[src/rtl/clock_pkg.sv]
// Shared calendar constants and the date record used across the millennium clock.
package clock_pkg;
  localparam int BASE_YEAR       = 2025;
  localparam int YEAR_MAX        = 974;
  localparam int MONTHS_PER_YEAR = 12;

  localparam int DAY_W   = 5;
  localparam int MONTH_W = 4;
  localparam int YEAR_W  = 10;

  localparam int RST_DAY   = 1;
  localparam int RST_MONTH = 1;
  localparam int RST_YEAR  = 0;

  typedef struct packed {
    logic [DAY_W-1:0]   day;
    logic [MONTH_W-1:0] month;
    logic [YEAR_W-1:0]  year;
  } date_t;
endpackage

[src/rtl/leap_year_check.sv]
// Month-length lookup: returns days in (month, year offset) including the Gregorian leap rule.
module leap_year_check
  import clock_pkg::*;
(
  input  logic [5:0]        i_month,
  input  logic [YEAR_W-1:0] i_year,
  output logic [DAY_W-1:0]  o_max_day
);
  logic [11:0] w_full_year;
  logic        w_leap;

  assign w_full_year = 12'(BASE_YEAR) + {2'b00, i_year};
  assign w_leap = (w_full_year[1:0] == 2'b00) &&
                  (((w_full_year % 12'd100) != 12'd0) || ((w_full_year % 12'd400) == 12'd0));

  always_comb begin
    case (i_month)
      6'd2:                      o_max_day = w_leap ? 5'd29 : 5'd28;
      6'd4, 6'd6, 6'd9, 6'd11:   o_max_day = 5'd30;
      default:                   o_max_day = 5'd31;
    endcase
  end
endmodule

[src/rtl/date_counter.sv]
// Calendar date register: advances one day per day_tick, accepts validated user loads.
module date_counter
  import clock_pkg::*;
#(
  parameter logic [YEAR_W-1:0]  YEAR_MAX  = YEAR_W'(clock_pkg::YEAR_MAX),
  parameter logic [DAY_W-1:0]   RST_DAY   = DAY_W'(clock_pkg::RST_DAY),
  parameter logic [MONTH_W-1:0] RST_MONTH = MONTH_W'(clock_pkg::RST_MONTH),
  parameter logic [YEAR_W-1:0]  RST_YEAR  = YEAR_W'(clock_pkg::RST_YEAR)
) (
  input  logic               clk,
  input  logic               rst_n,
  input  logic               day_tick,
  input  logic               set_en,
  input  logic [DAY_W-1:0]   set_day,
  input  logic [MONTH_W-1:0] set_month,
  input  logic [YEAR_W-1:0]  set_year,
  output logic [DAY_W-1:0]   day,
  output logic [MONTH_W-1:0] month,
  output logic [YEAR_W-1:0]  year,
  output logic               set_ack,
  output logic               set_err,
  output logic               month_roll,
  output logic               year_roll,
  output logic               wrap
);
  localparam logic [MONTH_W-1:0] LAST_MONTH = MONTH_W'(MONTHS_PER_YEAR);

  date_t            r_date;
  logic             r_set_ack, r_set_err, r_month_roll, r_year_roll, r_wrap;

  date_t            w_date_nxt;
  logic             w_ack_nxt, w_err_nxt, w_mroll_nxt, w_yroll_nxt, w_wrap_nxt;
  logic [DAY_W-1:0] w_cur_max, w_set_max;
  logic             w_set_ok;

  leap_year_check u_cur_len (
    .i_month   ({2'b00, r_date.month}),
    .i_year    (r_date.year),
    .o_max_day (w_cur_max)
  );

  leap_year_check u_set_len (
    .i_month   ({2'b00, set_month}),
    .i_year    (set_year),
    .o_max_day (w_set_max)
  );

  assign w_set_ok = (set_month != '0) && (set_month <= LAST_MONTH) &&
                    (set_day != '0) && (set_day <= w_set_max) &&
                    (set_year <= YEAR_MAX);

  // A set in the same cycle as a tick wins; the tick is dropped.
  always_comb begin
    w_date_nxt  = r_date;
    w_ack_nxt   = 1'b0;
    w_err_nxt   = 1'b0;
    w_mroll_nxt = 1'b0;
    w_yroll_nxt = 1'b0;
    w_wrap_nxt  = 1'b0;
    if (set_en) begin
      if (w_set_ok) begin
        w_date_nxt.day   = set_day;
        w_date_nxt.month = set_month;
        w_date_nxt.year  = set_year;
        w_ack_nxt        = 1'b1;
      end else begin
        w_err_nxt = 1'b1;
      end
    end else if (day_tick) begin
      if (r_date.day < w_cur_max) begin
        w_date_nxt.day = r_date.day + 5'd1;
      end else begin
        // >= also pulls an out-of-range day back to the 1st.
        w_date_nxt.day = 5'd1;
        w_mroll_nxt    = 1'b1;
        if (r_date.month < LAST_MONTH) begin
          w_date_nxt.month = r_date.month + 4'd1;
        end else begin
          w_date_nxt.month = 4'd1;
          w_yroll_nxt      = 1'b1;
          if (r_date.year == YEAR_MAX) begin
            w_date_nxt.year = '0;
            w_wrap_nxt      = 1'b1;
          end else begin
            w_date_nxt.year = r_date.year + 10'd1;
          end
        end
      end
    end
  end

  always_ff @(posedge clk or negedge rst_n) begin
    if (!rst_n) begin
      r_date.day   <= RST_DAY;
      r_date.month <= RST_MONTH;
      r_date.year  <= RST_YEAR;
      r_set_ack    <= 1'b0;
      r_set_err    <= 1'b0;
      r_month_roll <= 1'b0;
      r_year_roll  <= 1'b0;
      r_wrap       <= 1'b0;
    end else begin
      r_date       <= w_date_nxt;
      r_set_ack    <= w_ack_nxt;
      r_set_err    <= w_err_nxt;
      r_month_roll <= w_mroll_nxt;
      r_year_roll  <= w_yroll_nxt;
      r_wrap       <= w_wrap_nxt;
    end
  end

  assign day        = r_date.day;
  assign month      = r_date.month;
  assign year       = r_date.year;
  assign set_ack    = r_set_ack;
  assign set_err    = r_set_err;
  assign month_roll = r_month_roll;
  assign year_roll  = r_year_roll;
  assign wrap       = r_wrap;
endmodule

[config.mk]
export PLATFORM = ihp-sg13g2
export DESIGN_NAME = date_counter
export DESIGN_NICKNAME = d
export VERILOG_FILES = /design/src/rtl/clock_pkg.sv /design/src/rtl/leap_year_check.sv /design/src/rtl/date_counter.sv
export SDC_FILE = /design/constraint.sdc
export NUM_CORES = 1
export LEC_CHECK = 0
export BUFFER_PORTS_ARGS = -buffer_cell sg13g2_buf_1
export CELL_PAD_IN_SITES_DETAIL_PLACEMENT = 1
export CELL_PAD_IN_SITES_GLOBAL_PLACEMENT = 1
export CORE_AREA = 20 20 102 185
export DETAILED_ROUTE_END_ITERATION = 12
export DIE_AREA = 0 0 122 205
export GPL_TIMING_DRIVEN = 0
export MAX_ROUTING_LAYER = Metal4
export PLACE_DENSITY = 0.82
export SETUP_SLACK_MARGIN = 0.15
export SLEW_MARGIN = 20
export SYNTH_ARGS = -nofsm -noshare
export SYNTH_HDL_FRONTEND = slang
export SYNTH_HIERARCHICAL = 1
export SYNTH_SLANG_ARGS = --single-unit
[constraint.sdc]
create_clock -name clk -period 2.42 [get_ports clk]
set_input_delay 0.121 -clock clk [delete_from_list [all_inputs] [get_ports clk]]
set_output_delay 0.121 -clock clk [all_outputs]
set_load 0.01 [all_outputs]
[ihp-sg13g2_excerpts/config.mk]
# Some lines of ihp-sg13g2/config.mk
# A value set with ?= is a default, which the design's own settings replace.
export DONT_USE_CELLS += \
sg13g2_lgcp_1 \
sg13g2_sighold \
sg13g2_slgcp_1 \
sg13g2_dfrbp_2
export CORE_MARGIN ?= 17.5
export PLACE_DENSITY ?= 0.65
export MIN_ROUTING_LAYER    ?= Metal2
export MAX_ROUTING_LAYER    ?= Metal5
[ihp-sg13g2_excerpts/tech.lef]
# Some lines of ihp-sg13g2/lef/sg13g2_tech.lef
LAYER Metal1
  TYPE ROUTING ;
  DIRECTION HORIZONTAL ;
  PITCH 0.42 ;
  WIDTH 0.16 ;
END Metal1
LAYER Metal2
  TYPE ROUTING ;
  DIRECTION VERTICAL ;
  PITCH 0.48 ;
  WIDTH 0.20 ;
END Metal2
LAYER Metal3
  TYPE ROUTING ;
  DIRECTION HORIZONTAL ;
  PITCH 0.42 ;
  WIDTH 0.20 ;
END Metal3
LAYER Metal4
  TYPE ROUTING ;
  DIRECTION VERTICAL ;
  PITCH 0.48 ;
  WIDTH 0.20 ;
END Metal4
LAYER Metal5
  TYPE ROUTING ;
  DIRECTION HORIZONTAL ;
  PITCH 0.42 ;
  WIDTH 0.20 ;
END Metal5
# Some lines of ihp-sg13g2/lef/sg13g2_stdcell.lef
SITE CoreSite
  CLASS CORE ;
  SIZE 0.48 BY 3.78 ;
END CoreSite
[ihp-sg13g2_excerpts/setRC.tcl]
# Some lines of ihp-sg13g2/setRC.tcl
# kohm/um and pF/um, for estimates until the routed wires are extracted.
set_layer_rc -layer Metal2 -resistance 2.53519E-03 -capacitance 1.69121E-04
set_layer_rc -layer Metal3 -resistance 1.54329E-03 -capacitance 1.82832E-04
set_layer_rc -layer Metal4 -resistance 6.31424E-04 -capacitance 1.66454E-04
set_layer_rc -layer Metal5 -resistance 6.84051E-04 -capacitance 8.57431E-05
set_wire_rc -signal -resistance 2.07259E-03 -capacitance 1.73072E-04
set_wire_rc -clock -resistance 2.48603E-03 -capacitance 1.44812E-04
[ihp-sg13g2_excerpts/cells.lib]
/* Excerpt of the cell library that the flow read, with its values unchanged. It holds, for a
   selection of cell families, the type with the most instances after synthesis. It also covers part
   of the worst setup path after synthesis. Some of that path's arcs have their delay table, in
   full. The other tables are samples, cut to their first index points. Everything else is left out.
   */
/* ihp-sg13g2/lib/sg13g2_stdcell_typ_1p20V_25C.lib */
library (sg13g2_stdcell_typ_1p20V_25C) {
  delay_model : table_lookup;
  capacitive_load_unit (1,pf);
  leakage_power_unit : "1pW";
  time_unit : "1ns";
  voltage_unit : "1V";
  nom_temperature : 25;
  nom_voltage : 1.2;
  operating_conditions (sg13g2_stdcell_typ_1p20V_25C) {
    process : 1;
    temperature : 25;
    voltage : 1.2;
  }
  power_lut_template (POWER_7x7ds1) {
    variable_1 : input_transition_time;
    variable_2 : total_output_net_capacitance;
  }
  lu_table_template (TIMING_DELAY_7x7ds1) {
    variable_1 : input_net_transition;
    variable_2 : total_output_net_capacitance;
  }
  cell (sg13g2_a21oi_1) {
    area : 9.072;
    cell_leakage_power : 114.477;
    pin (Y) {
      direction : "output";
      function : "!((A1*A2)+B1)";
      max_capacitance : 0.3;
    }
    pin (A1) {
      direction : "input";
      capacitance : 0.00301392;
      rise_capacitance : 0.00298592;
      fall_capacitance : 0.00304192;
    }
    pin (A2) {
      direction : "input";
      capacitance : 0.00304949;
      rise_capacitance : 0.00309582;
      fall_capacitance : 0.00300316;
    }
    pin (B1) {
      direction : "input";
      capacitance : 0.00287829;
      rise_capacitance : 0.0029488;
      fall_capacitance : 0.00280779;
    }
  }
  cell (sg13g2_buf_16) {
    area : 45.36;
    pin (X) {
      direction : "output";
      function : "A";
      max_capacitance : 4.8;
      timing () {
        related_pin : "A";
        timing_sense : positive_unate;
        timing_type : combinational;
        cell_fall (TIMING_DELAY_7x7ds1) {
          index_1 ("0.0186, 0.0966, 0.174, 0.3294, 0.6408, 1.263, 2.5074");
          index_2 ("0.001, 0.3744, 0.624, 1.0368, 1.728, 2.88, 4.8");
          values ( \
            "0.0631229, 0.12956, 0.165312, 0.223308, 0.320019, 0.480939, 0.749005", \
            "0.100157, 0.167888, 0.203552, 0.261638, 0.358405, 0.519348, 0.78702", \
            "0.124746, 0.194519, 0.230303, 0.288416, 0.385101, 0.546034, 0.813954", \
            "0.160312, 0.234926, 0.270804, 0.328902, 0.425571, 0.586231, 0.854067", \
            "0.208986, 0.292811, 0.329244, 0.386726, 0.482565, 0.643289, 0.910704", \
            "0.26891, 0.367907, 0.406347, 0.464199, 0.560185, 0.719694, 0.985989", \
            "0.346639, 0.465055, 0.50836, 0.569306, 0.66554, 0.826143, 1.0922" \
          );
        }
      }
    }
    pin (A) {
      direction : "input";
      capacitance : 0.0170499;
      rise_capacitance : 0.0173358;
      fall_capacitance : 0.016764;
    }
  }
  cell (sg13g2_dfrbpq_1) {
    area : 48.9888;
    pin (Q) {
      direction : "output";
      function : "IQ";
      max_capacitance : 0.3;
      timing () {
        related_pin : "CLK";
        timing_sense : non_unate;
        timing_type : rising_edge;
        cell_rise (TIMING_DELAY_7x7ds1) {
          index_1 ("0.0186, 0.0966, 0.174, 0.3294, 0.6408, 1.263, 2.5074");
          index_2 ("0.001, 0.0234, 0.039, 0.0648, 0.108, 0.18, 0.3");
          values ( \
            "0.156312, 0.221556, 0.264872, 0.336742, 0.456284, 0.655461, 0.98727", \
            "0.193883, 0.259702, 0.303134, 0.374646, 0.494267, 0.693571, 1.02603", \
            "0.219552, 0.28525, 0.328671, 0.400172, 0.519756, 0.718981, 1.05283", \
            "0.258003, 0.323679, 0.367198, 0.438686, 0.558207, 0.75734, 1.0894", \
            "0.313349, 0.378983, 0.422406, 0.494019, 0.613563, 0.812697, 1.14462", \
            "0.389671, 0.455303, 0.498808, 0.570266, 0.689911, 0.889149, 1.22102", \
            "0.492522, 0.55849, 0.601935, 0.673454, 0.793027, 0.992345, 1.32417" \
          );
        }
      }
    }
    pin (CLK) {
      direction : "input";
      capacitance : 0.00276968;
      rise_capacitance : 0.00296935;
      fall_capacitance : 0.00253673;
    }
    pin (D) {
      direction : "input";
      capacitance : 0.00141962;
      rise_capacitance : 0.00140953;
      fall_capacitance : 0.00142972;
    }
    pin (RESET_B) {
      direction : "input";
      capacitance : 0.00508666;
      rise_capacitance : 0.00509659;
      fall_capacitance : 0.00507838;
    }
    ff (IQ,IQN) {
      clear : "RESET_B'";
      clocked_on : "CLK";
      next_state : "D";
    }
  }
  cell (sg13g2_inv_1) {
    area : 5.4432;
    cell_leakage_power : 63.0032;
    pin (Y) {
      direction : "output";
      function : "!(A)";
      max_capacitance : 0.3;
    }
    pin (A) {
      direction : "input";
      capacitance : 0.00286745;
      rise_capacitance : 0.0029192;
      fall_capacitance : 0.00281571;
    }
  }
  cell (sg13g2_nand2_1) {
    area : 7.2576;
    cell_leakage_power : 81.2456;
    pin (Y) {
      direction : "output";
      function : "!(A*B)";
      max_capacitance : 0.3;
    }
    pin (A) {
      direction : "input";
      capacitance : 0.00288593;
      rise_capacitance : 0.00292764;
      fall_capacitance : 0.00284422;
    }
    pin (B) {
      direction : "input";
      capacitance : 0.00297812;
      rise_capacitance : 0.00309603;
      fall_capacitance : 0.0028602;
    }
  }
  cell (sg13g2_nand3_1) {
    area : 9.072;
    pin (Y) {
      direction : "output";
      function : "!(A*B*C)";
      max_capacitance : 0.3;
      timing () {
        related_pin : "C";
        timing_sense : negative_unate;
        timing_type : combinational;
        cell_fall (TIMING_DELAY_7x7ds1) {
          index_1 ("0.0186, 0.0966, 0.174, 0.3294, 0.6408, 1.263, 2.5074");
          index_2 ("0.001, 0.0234, 0.039, 0.0648, 0.108, 0.18, 0.3");
          values ( \
            "0.0571511, 0.192513, 0.285443, 0.439264, 0.696317, 1.12471, 1.839", \
            "0.0828929, 0.223763, 0.317191, 0.471129, 0.728545, 1.15743, 1.87152", \
            "0.099889, 0.250183, 0.344842, 0.499122, 0.756678, 1.18554, 1.8998", \
            "0.123249, 0.295429, 0.395541, 0.55316, 0.811579, 1.24064, 1.95658", \
            "0.153729, 0.37037, 0.482429, 0.65214, 0.919915, 1.35218, 2.06685", \
            "0.191117, 0.4857, 0.621321, 0.817591, 1.11162, 1.56554, 2.29138", \
            "0.248953, 0.650458, 0.832689, 1.07665, 1.42319, 1.93123, 2.70611" \
          );
        }
      }
    }
    pin (A) {
      direction : "input";
      capacitance : 0.00287977;
      rise_capacitance : 0.00291574;
      fall_capacitance : 0.0028438;
    }
    pin (B) {
      direction : "input";
      capacitance : 0.00300949;
      rise_capacitance : 0.00311491;
      fall_capacitance : 0.00290407;
    }
    pin (C) {
      direction : "input";
      capacitance : 0.00297917;
      rise_capacitance : 0.00310025;
      fall_capacitance : 0.00285809;
    }
  }
  cell (sg13g2_nor2_1) {
    area : 7.2576;
    cell_leakage_power : 82.9235;
    pin (Y) {
      direction : "output";
      function : "!(A+B)";
      max_capacitance : 0.3;
    }
    pin (A) {
      direction : "input";
      capacitance : 0.00304068;
      rise_capacitance : 0.00301218;
      fall_capacitance : 0.00306918;
    }
    pin (B) {
      direction : "input";
      capacitance : 0.00291906;
      rise_capacitance : 0.00299277;
      fall_capacitance : 0.00284534;
    }
  }
  cell (sg13g2_o21ai_1) {
    area : 9.072;
    cell_leakage_power : 126.64;
    pin (Y) {
      direction : "output";
      function : "!((A1+A2)*B1)";
      max_capacitance : 0.3;
      internal_power () {
        related_pin : "B1";
        rise_power (POWER_7x7ds1) {
          index_1 ("0.0186, 0.0966, 0.174");
          index_2 ("0.001, 0.0234");
          values ( \
            "0.00172614, 0.00224959", \
            "0.00156982, 0.00200902", \
            "0.00172095, 0.00186158" \
          );
        }
      }
    }
    pin (A1) {
      direction : "input";
      capacitance : 0.00337155;
      rise_capacitance : 0.00346418;
      fall_capacitance : 0.00327892;
    }
    pin (A2) {
      direction : "input";
      capacitance : 0.0033406;
      rise_capacitance : 0.00352754;
      fall_capacitance : 0.00315366;
    }
    pin (B1) {
      direction : "input";
      capacitance : 0.00320963;
      rise_capacitance : 0.00329962;
      fall_capacitance : 0.00311964;
    }
  }
}
# The excerpt's cells in the synthesized netlist
# synth_cells_by_type
cell_type	count	area_um2
nor2_1	48	348.4
o21ai_1	42	381.0
a21oi_1	30	272.2
nand2_1	29	210.5
inv_1	29	157.9
dfrbpq_1	24	1175.7
nand3_1	21	190.5
buf_16	1	45.4
types not in the excerpt (29)	223	2490.5
total	447	5272.0

# Worst setup path after synthesis, arc by arc
# OpenSTA, ideal clock, no wires.
# synth_path_start
kind	reg-to-reg
launch_clock_arrival_ns	0.0000
# synth_arcs
cell_type	arc	edges	input_transition_ns	output_load_pF	cell_delay_ns
dfrbpq_1	CLK->Q	rise->rise	0.0000	0.0474	0.2793
nand4_1	D->Y	rise->fall	0.1994	0.0036	0.1523
buf_4	A->X	fall->fall	0.0983	0.0206	0.1142
a221oi_1	B1->Y	fall->rise	0.0331	0.0030	0.1181
nor3_1	A->Y	rise->fall	0.1099	0.0030	0.0683
a221oi_1	A2->Y	fall->rise	0.0427	0.0104	0.2123
nor2b_1	B_N->Y	rise->rise	0.1987	0.0032	0.1445
a22oi_1	A2->Y	rise->fall	0.0489	0.0032	0.0695
o21ai_1	A2->Y	fall->rise	0.0595	0.0029	0.0877
a221oi_1	B1->Y	rise->fall	0.0714	0.0025	0.0738
and2_1	B->X	fall->fall	0.0672	0.0030	0.0888
a221oi_1	B2->Y	fall->rise	0.0223	0.0065	0.1575
o21ai_1	A1->Y	rise->fall	0.1497	0.0030	0.0945
a221oi_1	B2->Y	fall->rise	0.0523	0.0204	0.2931
a221oi_1	B1->Y	rise->fall	0.3192	0.0036	0.1408
buf_4	A->X	fall->fall	0.1150	0.0340	0.1291
buf_16	A->X	fall->fall	0.0432	0.0317	0.0803
o21ai_1	A1->Y	fall->rise	0.0227	0.0031	0.0831
nand3_1	C->Y	rise->fall	0.0693	0.0014	0.0765
# synth_capture
arrival_time_ns	2.4637
required_ns	2.2946
path_slack_ns	-0.1691

==> reports/results.ini <==
[routing]
ant_nets = 0
wire_per_inst_um = 29.81
firstDrtPassIters = 4
vias_per_cell = 6.937
wl_metal2_mm = 10.20
wl_metal4_mm = 2.037
route.metal3.wl_mm = 5.323
drt_iter0_markers = 348
wl_mm = 17.56
vias = 4086
drc = 0

[critical_path]
end_kind = register
crit_type = reg -> reg
timing.critical_path.from_type = register
cp.required_ps = 2420
cp.arrival_ps = 2910
path_max_fanout = 6

[timing]
rsz0062_at_grt = true
fin_crit_ps = 2919
slew_headroom = 0.8668
fin_crit_sh = 1.206
hold_violations = 0
clock.fmax_mhz = 342.5
setup_viol = 22
worst_pin_slew_ps = 333.9
fin_ws_ps = -499.4
fin_skew_ps = 2.965
drv_fanout = 0
slew_violations = 0
holdWs_ps = 200.0

[floorplanning]
die_area_sq_um = 25010
initial_core_util = 0.4070
ios = 47
core_sq_um = 12950
tap_cells = 0
dieHeight_um = 205
die_x_um = 122
rows = 42

[finish]
syn2layout_area_growth_pct = 30.70
postLayoutCoreUtil = 0.5319
nets = 611
insertedDiodeCount = 0
drive_above_1_share = 0.1732
final_cells = 589

[clocking]
numCtsBuffers = 5
clockRootBuffer = buf_8
cts_tree = done
clk_latency_ps = 140
htreeDepth = 2
clock_path_buffers = 2
path_clk_slew_ps = 30
clock_sinks = 24

[yosys]
synth_flop_cell = dfrbpq_1
synth_comb_area_leader = simple AND/OR/NAND/NOR gates
yosysWarnings = 5
synth_cells = 447
ys_ff_latch = 24
synth_top_area_cell = dfrbpq_1
synthSimpleGateAreaFrac = 0.4037
yosys.area.top_type_share = 0.2230
synth_area_leaders = dfrbpq_1, o21ai_1, nor2_1
yosysMostFrequentCell = nor2_1
ys_seq_area_frac = 0.2230
yosys.cell_types.count = 37
synth_common_cells = nor2_1, o21ai_1, a21oi_1
synth_compound_area_frac = 0.2680
syn_area_sq_um = 5273
muxShareOfSynthArea = 0.003442
avgSynthCellArea_sq_um = 11.80
yosys.area_share.xor_xnor = 0.01101

[place]
detailed_place_hpwl_mm = 12.94
dp.cells = 536
gp_congestion = 0.6466
io_buffers = 46

[power]
finalPower_w = 0.002228
ir_worst_vdd_mv = 3.760
p_per_area_nw_per_um2 = 323.3
p_leak_nw = 347.9

[grt]
grt_antenna_before_repair = 0
grt_overflow = 0
grt_max_degree = 9
first_global_vias = 3656
grt_use_total = 0.1273
grt_pass1_wl_mm = 25.85

[run_status]
status = complete, but fails checks
violations = negative setup slack

[flow_run]
drv_cap = 0

[min_path]
hp-class = in -> reg

==> placed cells by master (no fill, tap or decap), drive strengths merged, types with 6 or more instances in the layout <==
cell type	Yosys	routed
or2	9	9
nor4	18	18
dfrbpq	24	24
nand2	33	33
tielo	1	8
tiehi	2	6
a221oi	22	22
o21ai	42	42
and3	6	6
nand2b	11	11
inv	29	29
nor2	50	50
nand4	12	12
a21oi	30	30
and4	6	6
nand3	21	21
and2	17	17
buf	27	158
nor2b	17	17
nand3b	6	6
nor3	15	15
a21o	19	19
a22oi	18	18
==> registers in the layout (all words and copies together), names as in the netlist <==
signal      count
year           10
wrap            1
day             5
year_roll       1
set_err         1
month           4
month_roll      1
set_ack         1
==> layer usage <==
layer | part of all wire | global-route usage | vias to the layer above
Metal1 | - | - | 1923
Metal2 | 0.58 | 0.2811 | 1916
Metal3 | 0.30 | 0.09306 | 247
Metal4 | 0.12 | 0.01605 | 0
Metal5 | 0 | - | -
==> worst max-delay path, stage by stage (launching register included) <==
cell and delay [ps]:
dfrbpq_2 200, buf_8 80, and4_1 150, buf_2 110
nor2_2 90, nor4_1 300, nor4_2 120, buf_2 120
buf_1 80, a22oi_1 100, o21ai_1 90, a221oi_1 150
and2_1 110, a221oi_1 90, nor3_1 110, a221oi_1 140
a221oi_1 260, buf_4 190, buf_8 90, o21ai_1 70
a221oi_1 140
==> through the flow <==
step / setup slack, ps / TNS, ps / cell area, sq um
floorplan: -4.765 / -14.25 / 5371
CTS: -395.6 / -6270 / 6459
global route: -729.1 / -13760 / 6891
finish: -499.4 / -9204 / 6891
global placement: -530.5 / -9173 / 5704
detailed placement: -957.1 / -15860 / 5937
==> cell families after synthesis <==
family | count (synthesis)
AND/OR/NAND/NOR | 228
multiplexers | 1
XOR/XNOR | 4
AO/OA/AOI/OAI | 131
buffers and inverters | 56
other | 3
flip-flops | 24
==> where the power goes <==
group / internal [W] / switching, W / total [W]
logic: 0.000521 / 0.000663 / 0.00118
registers: 0.000689 / 0.0000850 / 0.000774
clock network: 0.000166 / 0.000103 / 0.000270
total: 0.00138 / 0.000851 / 0.00223
==> what timing repair did <==
item	in CTS	in global routing
hold buffers	0	0
pin swaps	32	37
setup buffers	19	26
gates cloned	0	0
setup endpoints to repair	24	24
gates resized for setup	48	46
==> final timing paths <==
kind,from,end,slack [ps],depth (start not counted)
min in group asynchronous,rst_n,year[5]$_DFFE_PN0P_,330,2
worst min register to register,day[4]$_DFFE_PN0P_,day[4]$_DFFE_PN0P_,360,2
worst max-delay path,year[2]$_DFFE_PN0P_,year[4]$_DFFE_PN0P_,-500,20
max in group asynchronous,rst_n,year[2]$_DFFE_PN0P_,1790,3
worst max register to register,year[2]$_DFFE_PN0P_,year[4]$_DFFE_PN0P_,-500,20
worst min-delay path,set_year[8],year[8]$_DFFE_PN0P_,200,3
==> cell type report <==
class                           instances  area, sq um
Fill cell                            1023         6064
Multi-Input combinational cell        364         3710
Timing Repair Buffer                  123         1245
Sequential cell                        24         1188
Buffer                                 27        335.7
Inverter                               29        170.6
Clock buffer                            8        139.7
Tie cell                               14        101.6
No activity file was read; power rests on OpenSTA's default activity.
